<file path="config.mk">
export PLATFORM = ihp-sg13g2
export DESIGN_NAME = store_buffer_ctrl
export DESIGN_NICKNAME = d
export VERILOG_FILES = /design/src/rtl/store_buffer_ctrl.sv
export SDC_FILE = /design/constraint.sdc
export NUM_CORES = 1
export LEC_CHECK = 0
export BUFFER_PORTS_ARGS = -buffer_cell sg13g2_buf_2
export CORE_MARGIN = 22
export CORE_UTILIZATION = 45
export DETAILED_ROUTE_END_ITERATION = 12
export MAX_ROUTING_LAYER = Metal4
export PLACE_DENSITY = 0.67
export SLEW_MARGIN = 15
export SYNTH_ARGS = -nofsm -noshare
export SYNTH_HDL_FRONTEND = slang
export SYNTH_SLANG_ARGS = --single-unit
export TNS_END_PERCENT = 100
</file>
<file path="constraint.sdc">
create_clock -name clk -period 1.5 [get_ports clk]
set_input_delay 0.3 -clock clk [delete_from_list [all_inputs] [get_ports clk]]
set_output_delay 0.3 -clock clk [all_outputs]
set_load 0.005 [all_outputs]
</file>
<file path="src/rtl/store_buffer_ctrl.sv">
// store_buffer_ctrl: posted-write store buffer that lane-aligns SB/SH/SW and issues them in order to data memory
// Ports:
//   clk, reset_n                      clock, asynchronous active-low reset
//   st_valid/st_opcode/st_addr/st_data store from MEM stage; st_stall holds it while the queue is full
//   misalign_err                      one-cycle pulse after a dropped misaligned SH/SW
//   ld_check/ld_addr -> ld_hit        word-address hazard check against all queued stores
//   mem_req/mem_addr/mem_wdata/mem_be/mem_ack  word-wide write handshake to data memory
//   empty                             nothing queued and no request outstanding
module store_buffer_ctrl #(
   parameter int DEPTH = 4,
   parameter int AW    = 32
) (
   input  logic          clk,
   input  logic          reset_n,
   input  logic          st_valid,
   input  logic [5:0]    st_opcode,
   input  logic [AW-1:0] st_addr,
   input  logic [31:0]   st_data,
   output logic          st_stall,
   output logic          misalign_err,
   input  logic          ld_check,
   input  logic [AW-1:0] ld_addr,
   output logic          ld_hit,
   output logic          mem_req,
   output logic [AW-1:0] mem_addr,
   output logic [31:0]   mem_wdata,
   output logic [3:0]    mem_be,
   input  logic          mem_ack,
   output logic          empty
);
   localparam int PW = $clog2(DEPTH);
   localparam int CW = PW + 1;
   localparam logic [5:0] OP_SB = 6'b101000;
   localparam logic [5:0] OP_SH = 6'b101001;
   localparam logic [5:0] OP_SW = 6'b101011;
   typedef enum logic {IDLE, ISSUE} state_t;
   state_t state_q, state_d;
   logic [CW-1:0] count_q, count_d;
   logic [PW-1:0] wr_ptr_q, wr_ptr_d, rd_ptr_q, rd_ptr_d, off;
   logic [AW-3:0] addr_q [DEPTH];
   logic [AW-3:0] addr_d [DEPTH];
   logic [31:0] data_q [DEPTH];
   logic [31:0] data_d [DEPTH];
   logic [3:0] be_q [DEPTH];
   logic [3:0] be_d [DEPTH];
   logic misalign_q, misalign_d;
   logic is_sb, is_sh, is_store, aligned, push, pop, ld_unused;
   logic [3:0] st_be;
   logic [31:0] st_wdata;
   assign ld_unused = ^ld_addr[1:0];
   always_comb begin
      is_sb = st_opcode == OP_SB;
      is_sh = st_opcode == OP_SH;
      is_store = is_sb || is_sh || st_opcode == OP_SW;
      aligned = is_sb || (is_sh && !st_addr[0]) || st_addr[1:0] == 2'b00;
      st_be = is_sb ? 4'b0001 << st_addr[1:0] : is_sh ? (st_addr[1] ? 4'b1100 : 4'b0011) : 4'b1111;
      st_wdata = is_sb ? {24'h0, st_data[7:0]} << {st_addr[1:0], 3'b000}
               : is_sh ? (st_addr[1] ? {st_data[15:0], 16'h0} : {16'h0, st_data[15:0]})
               : st_data;
      st_stall = count_q == CW'(DEPTH);
      push = st_valid && is_store && aligned && !st_stall;
      pop = state_q == ISSUE && mem_ack;
      // a held (stalled) store is not judged until it is actually taken
      misalign_d = st_valid && is_store && !aligned && !st_stall;
      count_d = count_q + CW'(push) - CW'(pop);
      wr_ptr_d = wr_ptr_q + PW'(push);
      rd_ptr_d = rd_ptr_q + PW'(pop);
      addr_d = addr_q;
      data_d = data_q;
      be_d = be_q;
      if (push) begin
         addr_d[wr_ptr_q] = st_addr[AW-1:2];
         data_d[wr_ptr_q] = st_wdata;
         be_d[wr_ptr_q] = st_be;
      end
      // post-update count covers both leaving IDLE on a push and staying in ISSUE after an ack
      state_d = count_d != '0 ? ISSUE : IDLE;
      mem_req = state_q == ISSUE;
      mem_addr = mem_req ? {addr_q[rd_ptr_q], 2'b00} : '0;
      mem_wdata = mem_req ? data_q[rd_ptr_q] : '0;
      mem_be = mem_req ? be_q[rd_ptr_q] : '0;
      misalign_err = misalign_q;
      empty = count_q == '0 && state_q == IDLE;
      ld_hit = 1'b0;
      off = '0;
      for (int i = 0; i < DEPTH; i++) begin
         // entry i is live when its distance from the head is below count
         off = PW'(i) - rd_ptr_q;
         ld_hit = ld_hit | (ld_check && {1'b0, off} < count_q && addr_q[i] == ld_addr[AW-1:2]);
      end
   end
   always_ff @(posedge clk or negedge reset_n) begin
      if (!reset_n) begin
         state_q <= IDLE;
         count_q <= '0;
         wr_ptr_q <= '0;
         rd_ptr_q <= '0;
         misalign_q <= 1'b0;
      end else begin
         state_q <= state_d;
         count_q <= count_d;
         wr_ptr_q <= wr_ptr_d;
         rd_ptr_q <= rd_ptr_d;
         misalign_q <= misalign_d;
      end
   end
   always_ff @(posedge clk) begin
      addr_q <= addr_d;
      data_q <= data_d;
      be_q <= be_d;
   end
endmodule

</file>
==> results of run 1 <==
==> where the power goes <==
group | switching (W) | internal [W] | total, W
clock network | 0.00228 | 0.00440 | 0.00668
registers | 0.000508 | 0.0114 | 0.0119
logic | 0.00256 | 0.00481 | 0.00737
total | 0.00534 | 0.0206 | 0.0260
==> worst max-delay path: stages (launching register included) <==
cell and delay [ns]:
dfrbpq_1 0.18, xor2_1 0.13, nor4_1 0.20, nand4_1 0.18, nor4_2 0.15, a22oi_1 0.14
a21oi_2 0.11, buf_2 0.10
==> placed cells by master, fill, tap and decap left out <==
master / Yosys / routed
a221oi_1: 10 / 10
buf_8: 6 / 64
buf_2: 29 / 203
a21o_1: 4 / 4
dfrbpq_2: 0 / 7
nor4_2: 1 / 9
nor3_2: 2 / 2
nand2b_1: 3 / 3
nand2_1: 89 / 89
a22oi_1: 18 / 18
buf_1: 24 / 121
nor2b_1: 9 / 9
xor2_1: 54 / 54
and2_1: 77 / 74
nor4_1: 18 / 10
buf_16: 0 / 71
dfrbpq_1: 273 / 266
buf_4: 25 / 37
tielo: 1 / 2
a21oi_2: 0 / 1
nor3_1: 4 / 4
inv_1: 5 / 6
tiehi: 1 / 264
mux4_1: 66 / 66
o21ai_1: 87 / 87
a21oi_1: 34 / 33
mux2_1: 155 / 155
xnor2_1: 73 / 73
nor2_1: 35 / 35
and3_2: 0 / 1
or3_1: 1 / 1
nand3_1: 10 / 10
or2_1: 2 / 2
nand4_1: 18 / 18
nor2_2: 2 / 2
and2_2: 0 / 3
and3_1: 4 / 3
==> area by class of cell <==
cell class | count | area (sq um) | share of cell area [%]
inverters | 5 | 27.2 | 0.0789
repair buffers | 446 | 5910 | 17.2
multi-input cells | 776 | 11100 | 32.3
tie cells | 266 | 1930 | 5.60
clock buffers | 50 | 2070 | 6.01
flip-flops and latches | 273 | 13400 | 38.8
clock inverters | 1 | 5.44 | 0.0158
==> flip-flops by register name, indices dropped and copies added, names as in the netlist <==
| name | cells |
|---|---|
| addr_q | 120 |
| be_q | 16 |
| count_q | 3 |
| data_q | 128 |
| mem_req | 1 |
| misalign_err | 1 |
| rd_ptr_q | 2 |
| wr_ptr_q | 2 |
==> worst min path at each step <==
stage                         to  slack (ns)  startpoint  cells after the start
global placement      data_q[83]        0.27  data_q[83]                      2
CTS                 misalign_err        0.13     reset_n                      1
floorplan               be_q[10]        0.26    be_q[10]                      2
finish              misalign_err        0.16     reset_n                      1
detailed placement    data_q[83]        0.28  data_q[83]                      2
global route        misalign_err        0.12     reset_n                      1
==> cells by family (layout without fill, tap and decap cells) <==
logic type,after synthesis,in the layout
xor+xnor,127,127
buf+inv,89,502
other cells,2,266
simple gates,275,275
compound gates,153,153
mux,221,221
flops,273,273
==> stage by stage <==
step	util (%)	std cells	TNS, ns	hold WS [ns]
after CTS	61.8	1815	-6.95	0.125
after global placement	55.6	1742	-8.63	0.271
after detailed placement	55.6	1742	-16.93	0.277
final	62.0	1817	-3.29	0.161
after floorplan	-	1404	0	0.262
after global routing	62.0	1817	-8.59	0.118
==> layer usage <==
layer | track usage [%] | share of wire, % | routed length [microns]
Metal2 | 24.5 | 55 | 32600
Metal3 | 14.7 | 42 | 25100
Metal4 | 0.280 | 2.5 | 1480
Metal5 | - | 0 | 0
==> what timing repair did <==
item	CTS	global route
setup buffers	24	14
pin swaps	21	14
endpoints found under the setup margin	124	264
gates resized for setup	113	36
==> results_dict.tcl, run 1 <==
set metrics [dict create \
    outcome "finished, violations left" \
    failed_checks "setup timing" \
    cts_sinks 273 \
    power.density_nw_per_um2 753 \
    fp-row-count 62 \
    place.gp.congestion 0.685 \
    cts_tree "built" \
    dieArea_sq_um 79300 \
    grt_max_degree 9 \
    skew_ns 0.0114 \
    initial_core_util_pct 45.7 \
    grt_pass1_wl_microns 87500 \
    synth.cell_area_sq_um 25400 \
    tap_cells 0 \
    synth_compound_area_share_pct 5.86 \
    synth_comb_area_leader "multiplexers" \
    hold_path_class "input port to async pin" \
    antenna_found_initial 0 \
    critPathLaunchType "flip-flop" \
    synthMuxAreaShare_pct 21.0 \
    maxCapViolCount 0 \
    ios 180 \
    fillers 2667 \
    syn_avg_cell_area_sq_um 22.3 \
    io_buffers 175 \
    cts.path.max_buffers 3 \
    routed_wl_microns 59200 \
    viasPerCell 5.82 \
    drt_iter0_markers 470 \
    setup_ws_ns -0.291 \
    holdBufCountCts 0 \
    yosys_warnings 1 \
    cp.required_ns 1.20 \
    path_clk_slew_ns 0.03 \
    ir_drop_uv 39200 \
    die_height_microns 282 \
    overflow 0 \
    syn_to_final_growth_pct 35.7 \
    synth_xor_area_share_pct 7.26 \
    antenna_cells 0 \
    endpoint "ld_hit" \
    hold_viol_final 0 \
    worstSetupEndpointType "output pin" \
    htreeDepth 3 \
    drv_fanout 0 \
    cp_data_arrival_time_ns 1.49 \
    first_global_vias 11300 \
    pre_cts_slack_ns -0.275 \
    netlist-cell-type-count 32 \
    reg2reg_to "addr_q[115]" \
    yosys.area_share.simple_pct 9.39 \
    dpl.hpwl_microns 47000 \
    layout.nets 1919 \
    synth_top_cell_by_area "dfrbpq_1" \
    drive_above_1_share_pct 22.0 \
    rsz0062_at_grt "yes" \
    fmax_mhz 558 \
    drtAntennaViolNets 0 \
    worst_pin_slew_ns 0.283 \
    cts_made_buffers 44 \
    synth_ff_type "dfrbpq_1" \
    leakage_nw 1600 \
    total_power_w 0.0260 \
    synth_most_common_cell "dfrbpq_1" \
    yosysTopAreaCellShare_pct 52.7 \
    post_dp_cell_area_sq_um 30900 \
    ys_seq_area_share_pct 52.7 \
    startpoint "addr_q[59]" \
    finalCritPeriodShare_pct 119 \
    wl_per_cell_microns 32.6 \
    ff2ff_path_depth 8 \
    finalSetupViolCount 45 \
    drc 0 \
    synth_cells 1140 \
    crit_fanout 2 \
    core_sq_um 55600 \
    drv_slew 0 \
    rrSetupSlack_ns 0.10 \
    path_class "flip-flop to output pin" \
    design_area_sq_um 34500 \
    clock_latency_ns 0.31 \
    fp.dieW_microns 282 \
    r2r-start "count_q[1]" \
    vias 10600 \
    cts-root-buf "buf_8" \
    ys_ff_latch 273 \
    drt_pass1_iterations 5 \
    layout_min_cycle_time_ns 1.79 \
    netlist_top_cells_count "273 x dfrbpq_1, 155 x mux2_1, 89 x nand2_1" \
    synth_area_leaders "dfrbpq_1 53%, mux2_1 11%, mux4_1 9.9%" \
    grt_util_all_layers_pct 13.3 \
    maxSlewHeadroom_pct 88.7 \
]
Note: power is estimated with default switching activity, not from simulation.
==> inputs of run 2 (changes only) <==
--- a/config.mk
+++ b/config.mk
@@ -5,7 +5,7 @@
 export SDC_FILE = /design/constraint.sdc
 export NUM_CORES = 1
 export LEC_CHECK = 0
-export BUFFER_PORTS_ARGS = -buffer_cell sg13g2_buf_2
+export BUFFER_PORTS_ARGS = -buffer_cell sg13g2_buf_4
 export CORE_MARGIN = 22
 export CORE_UTILIZATION = 45
 export DETAILED_ROUTE_END_ITERATION = 12
==> run 2 against run 1 <==
  * The run still ends with setup timing unresolved
  * Critical path depth unchanged
  * Clock power is 1% lower
  * Via count is 0.33% higher
  * First-iteration DRC count grew 11%
  * Die area did not move
  * Routed wire length shrank 0.37%
  * Power up 0.29%
  * Utilization grew 2.2 points
  * Sequential power about the same
  * Cell count grew 1.1%
  * Non-clock buffer count up 20
  * Sequential share of layout area shrank 1.3 points
==> results_dict.tcl, run 2 (same netlist as run 1, synthesis figures left out) <==
set metrics [dict create \
    leakage_nw 1560 \
    dieArea_sq_um 79300 \
    power_frac_clock_pct 25.4 \
    fmax_mhz 565 \
    layout_min_cycle_time_ns 1.77 \
    routed_wl_microns 59000 \
    cp_data_arrival_time_ns 1.47 \
    power.density_nw_per_um2 730 \
    design_area_sq_um 35700 \
    internal_power_w 0.0208 \
    die_height_microns 282 \
    hold_viol_final 0 \
    cts_made_buffers 44 \
    regMostFlops "data_q" \
    drc 0 \
    finalSetupViolCount 60 \
    fp-row-count 62 \
    drt_iter0_markers 520 \
    grt_util_all_layers_pct 13.3 \
    worstSetupEndpointType "output pin" \
    final_cell_mix "266 x dfrbpq_1, 264 x tiehi, 178 x buf_4" \
    cp.required_ns 1.20 \
    finalCritPeriodShare_pct 118 \
    cts_tree "built" \
    hold_path_class "input port to async pin" \
    wl_per_cell_microns 32.1 \
    worst_pin_slew_ns 0.283 \
    largest_reg_flops 128 \
    drive_above_1_share_pct 22.3 \
    ios 180 \
    post_dp_cell_area_sq_um 32000 \
    cts-root-buf "buf_8" \
    cts_sinks 273 \
    path_class "flip-flop to output pin" \
    swShare_pct 20.2 \
    comb_power_share_pct 28.9 \
    drtAntennaViolNets 0 \
    clock_latency_ns 0.31 \
    crit_fanout 2 \
    holdBufCountCts 0 \
    rsz0062_at_grt "yes" \
    antenna_found_initial 0 \
    final_common_cell "dfrbpq_1" \
    maxCapViolCount 0 \
    vias 10600 \
    critPathLaunchType "flip-flop" \
    grt_pass1_wl_microns 87700 \
    drv_slew 0 \
    syn_to_final_growth_pct 40.5 \
    top_regs "data_q: 128 flops, addr_q: 120 flops, be_q: 16 flops" \
    antenna_cells 0 \
    first_global_vias 11500 \
    grt_max_degree 9 \
    cts.path.max_buffers 3 \
    fp.dieW_microns 282 \
    initial_core_util_pct 45.7 \
    viasPerCell 5.78 \
    drv_fanout 0 \
    maxSlewHeadroom_pct 88.7 \
    dpl.hpwl_microns 46900 \
    place.gp.congestion 0.697 \
    failed_checks "setup timing" \
    ir_drop_uv 13400 \
    p_sw_w 0.00527 \
    htreeDepth 3 \
    seq_power_share_pct 45.7 \
    skew_ns 0.0130 \
    drt_pass1_iterations 5 \
    path_clk_slew_ns 0.03 \
    tap_cells 0 \
    overflow 0 \
    layout.nets 1939 \
    outcome "finished, violations left" \
    core_sq_um 55600 \
    setup_ws_ns -0.270 \
    total_power_w 0.0260 \
    io_buffers 175 \
]
## run 2: cell type report
type,count,area (sq um)
Inverter,5,27.2
Tie cell,266,1930
Timing Repair Buffer,466,7080
Fill cell,2572,19900
Clock inverter,1,5.44
Multi-Input combinational cell,776,11200
Clock buffer,50,2070
Sequential cell,273,13400
## run 2: final timing paths
kind                       startpoint            to  slack (ns)  cells past startpoint
max in group asynchronous     reset_n    count_q[0]        0.99                      2
min in group clk           st_addr[8]     addr_q[6]        0.19                      2
hold reg to reg            data_q[29]    data_q[29]        0.28                      2
setup reg to reg           count_q[1]    addr_q[26]        0.08                      9
hold / removal                reset_n  misalign_err        0.17                      1
setup / recovery           addr_q[84]        ld_hit       -0.27                      7
## run 2: critical path, cell delays in order, from the launching register on
cell and delay [ns]:
dfrbpq_1 0.19, xor2_1 0.13, nor4_2 0.18, nand4_1 0.16
nor4_2 0.17, a22oi_1 0.10, a21oi_2 0.12, buf_8 0.10
## run 2: what timing repair did
item	CTS	global route
pin swaps	12	8
gates resized for setup	125	44
setup endpoints to repair	83	229
setup buffers	14	12
hold endpoints to repair	0	0
cloned	0	0
## run 2: per-layer routing
metal   up-vias  track usage (%)  wire [microns]  share of wire (%)
Metal1     5488                -               -                  -
Metal2     4918             24.6           32300                 55
Metal3      203             14.8           25000                 42
Metal4        0            0.242            1680                2.8
Metal5        -                -               0                  0
## run 2: stage by stage
stage | utilization, % | instances | hold slack (ns) | worst slack [ns] | TNS (ns)
global placement | 57.6 | 1766 | 0.271 | -0.311 | -2.09
CTS | 63.6 | 1830 | 0.122 | -0.289 | -4.88
global route | 64.2 | 1837 | 0.121 | -0.390 | -13.88
floorplan | - | 1404 | 0.262 | 0.0782 | 0
finish | 64.2 | 1837 | 0.168 | -0.270 | -5.95
detailed placement | 57.6 | 1766 | 0.277 | -0.248 | -5.85
## run 2: power groups by stage
stage | combinational (W) | clock [W] | sequential [W]
after detailed placement | 0.00590 | 0 | 0.0120
after global placement | 0.00586 | 0 | 0.0119
after floorplan | 0.00398 | 0 | 0.0118
after global routing | 0.00796 | 0.00693 | 0.0120
after CTS | 0.00722 | 0.00667 | 0.0119
final | 0.00754 | 0.00661 | 0.0119
==> inputs of run 3 (changes only) <==
--- a/config.mk
+++ b/config.mk
@@ -5,12 +5,12 @@
 export SDC_FILE = /design/constraint.sdc
 export NUM_CORES = 1
 export LEC_CHECK = 0
-export BUFFER_PORTS_ARGS = -buffer_cell sg13g2_buf_4
 export CORE_MARGIN = 22
 export CORE_UTILIZATION = 45
 export DETAILED_ROUTE_END_ITERATION = 12
+export DONT_BUFFER_PORTS = 1
 export MAX_ROUTING_LAYER = Metal4
-export PLACE_DENSITY = 0.67
+export PLACE_DENSITY = 0.63
 export SLEW_MARGIN = 15
 export SYNTH_ARGS = -nofsm -noshare
 export SYNTH_HDL_FRONTEND = slang
==> run 3 against run 2 <==
  * The flow still finishes with violations (setup timing)
  * Power decreased by 5.1%
  * Utilization decreased by 7.1 points
  * Final area decreased by 11%
  * Clock power about the same
  * Worst setup slack improved by 0.086 ns
  * Largest cell class unchanged
==> results_dict.tcl, run 3 (same netlist as run 1, synthesis figures left out) <==
set metrics [dict create \
    crit_fanout 3 \
    ios 180 \
    routed_wl_microns 55900 \
    cpPeakStageDelay_ns 0.22 \
    wl_metal4_microns 1160 \
    rrSetupSlack_ns 0.07 \
    overflow 0 \
    fp-row-count 62 \
    setup_ws_ns -0.184 \
    finalCritPeriodShare_pct 112 \
    maxCapViolCount 0 \
    drv_slew 0 \
    path_cells "xor2_1 > nor4_1 > nand4_1 > nor4_2 > a22oi_1 > a21oi_2" \
    dp.cells 1492 \
    cts_sinks 273 \
    holdWs_ns 0.0864 \
    largest_reg_flops 128 \
    critPathLaunchType "flip-flop" \
    instances_no_fill 1554 \
    first_global_vias 10100 \
    total_power_w 0.0247 \
    drv_fanout 0 \
    dpl.hpwl_microns 44400 \
    initial_core_util_pct 45.7 \
    layout.nets 1656 \
    layout_min_cycle_time_ns 1.68 \
    hold_viol_final 0 \
    htreeDepth 3 \
    outcome "finished, violations left" \
    failed_checks "setup timing" \
    finalSetupViolCount 16 \
    r2r-start "count_q[1]" \
    antenna_cells 0 \
    cts_made_buffers 44 \
    final_cell_mix "264 x tiehi, 261 x dfrbpq_1, 155 x mux2_1" \
    rsz0062_at_grt "yes" \
    wl_per_cell_microns 36.0 \
    leakage_nw 1730 \
    drtAntennaViolNets 0 \
    grt_max_degree 10 \
    reg2reg_to "data_q[64]" \
    ff2ff_path_depth 10 \
    vias 9438 \
    cp_slowest_cell "dfrbpq_1" \
    startpoint "addr_q[115]" \
    syn_to_final_growth_pct 24.9 \
    drt_pass1_iterations 4 \
    dieArea_sq_um 79300 \
    final_common_cell "tiehi" \
    cts-root-buf "buf_8" \
    wl_metal3_microns 23500 \
    power.density_nw_per_um2 779 \
    skew_ns 0.0126 \
    grt_util_all_layers_pct 12.6 \
    core_sq_um 55600 \
    ir_drop_uv 42300 \
    die_height_microns 282 \
    antenna_found_initial 0 \
    wirelength_metal2_microns 31200 \
    cp_data_arrival_time_ns 1.38 \
    top_regs "data_q: 128 flops, addr_q: 120 flops, be_q: 16 flops" \
    cts_tree "built" \
    worst_pin_slew_ns 0.452 \
    path_class "flip-flop to output pin" \
    io_buffers 0 \
    cts.path.max_buffers 3 \
    drc 0 \
    worstSetupEndpointType "output pin" \
    finalSetupTns_ns -0.394 \
    viasPerCell 6.07 \
    drive_above_1_share_pct 13.8 \
    fmax_mhz 594 \
    hold_path_class "input port to async pin" \
    tap_cells 0 \
    grt_pass1_wl_microns 81700 \
    maxSlewHeadroom_pct 82.0 \
    path_clk_slew_ns 0.03 \
    postLayoutCoreUtil_pct 57.1 \
    drt_iter0_markers 538 \
    fp.dieW_microns 282 \
    clock_latency_ns 0.31 \
    cp.required_ns 1.20 \
    regMostFlops "data_q" \
    place.gp.congestion 0.690 \
]
==> run 3: worst max-delay path by stage <==
stage                     slack, ns  cells past startpoint          end
after floorplan                0.08                     10  data_q[100]
after detailed placement      -0.15                      8   data_q[82]
final                         -0.18                      6       ld_hit
after global placement        -0.17                      8   data_q[75]
after CTS                     -0.20                      6       ld_hit
after global routing          -0.28                      6       ld_hit
==> run 3: through the flow <==
| step | setup slack [ns] | cell area, sq um |
|---|---|---|
| after CTS | -0.196 | 31300 |
| after detailed placement | -0.151 | 28600 |
| final | -0.184 | 31700 |
| after floorplan | 0.0782 | 27300 |
| after global routing | -0.276 | 31700 |
| after global placement | -0.173 | 28600 |
==> run 3: layout make-up <==
class,instances,area (sq um)
Multi-Input combinational cell,776,11200
Fill cell,2779,23800
Sequential cell,273,13400
Inverter,5,27.2
Timing Repair Buffer,183,3120
Tie cell,266,1930
Clock inverter,1,5.44
Clock buffer,50,2070
==> run 3: worst max-delay path, delay by kind of cell, from the launching register on <==
family,cells,cell delay [ns]
compound gates,2,0.23
xor+xnor,1,0.14
flops,1,0.22
simple gates,3,0.49
==> run 3: power by group <==
part / internal (W) / total (W) / switching [W]
clock: 0.00440 / 0.00663 / 0.00223
sequential: 0.0114 / 0.0119 / 0.000519
combinational: 0.00397 / 0.00615 / 0.00218
total: 0.0198 / 0.0247 / 0.00493
==> run 3: routing by layer <==
layer	part of all wire [%]	vias to the layer above	track usage [%]
Metal4	2.1	0	0.215
Metal5	0	-	-
Metal2	56	4390	23.4
Metal1	-	4912	-
Metal3	42	136	13.8
==> run 3: timing repair <==
| action | 4_1_cts | 5_1_grt |
|---|---|---|
| pin swaps | 17 | 22 |
| hold buffers | 0 | 0 |
| resized for setup | 58 | 46 |
| hold endpoints to repair | 0 | 0 |
| endpoints found under the setup margin | 131 | 166 |
| setup buffers | 7 | 10 |
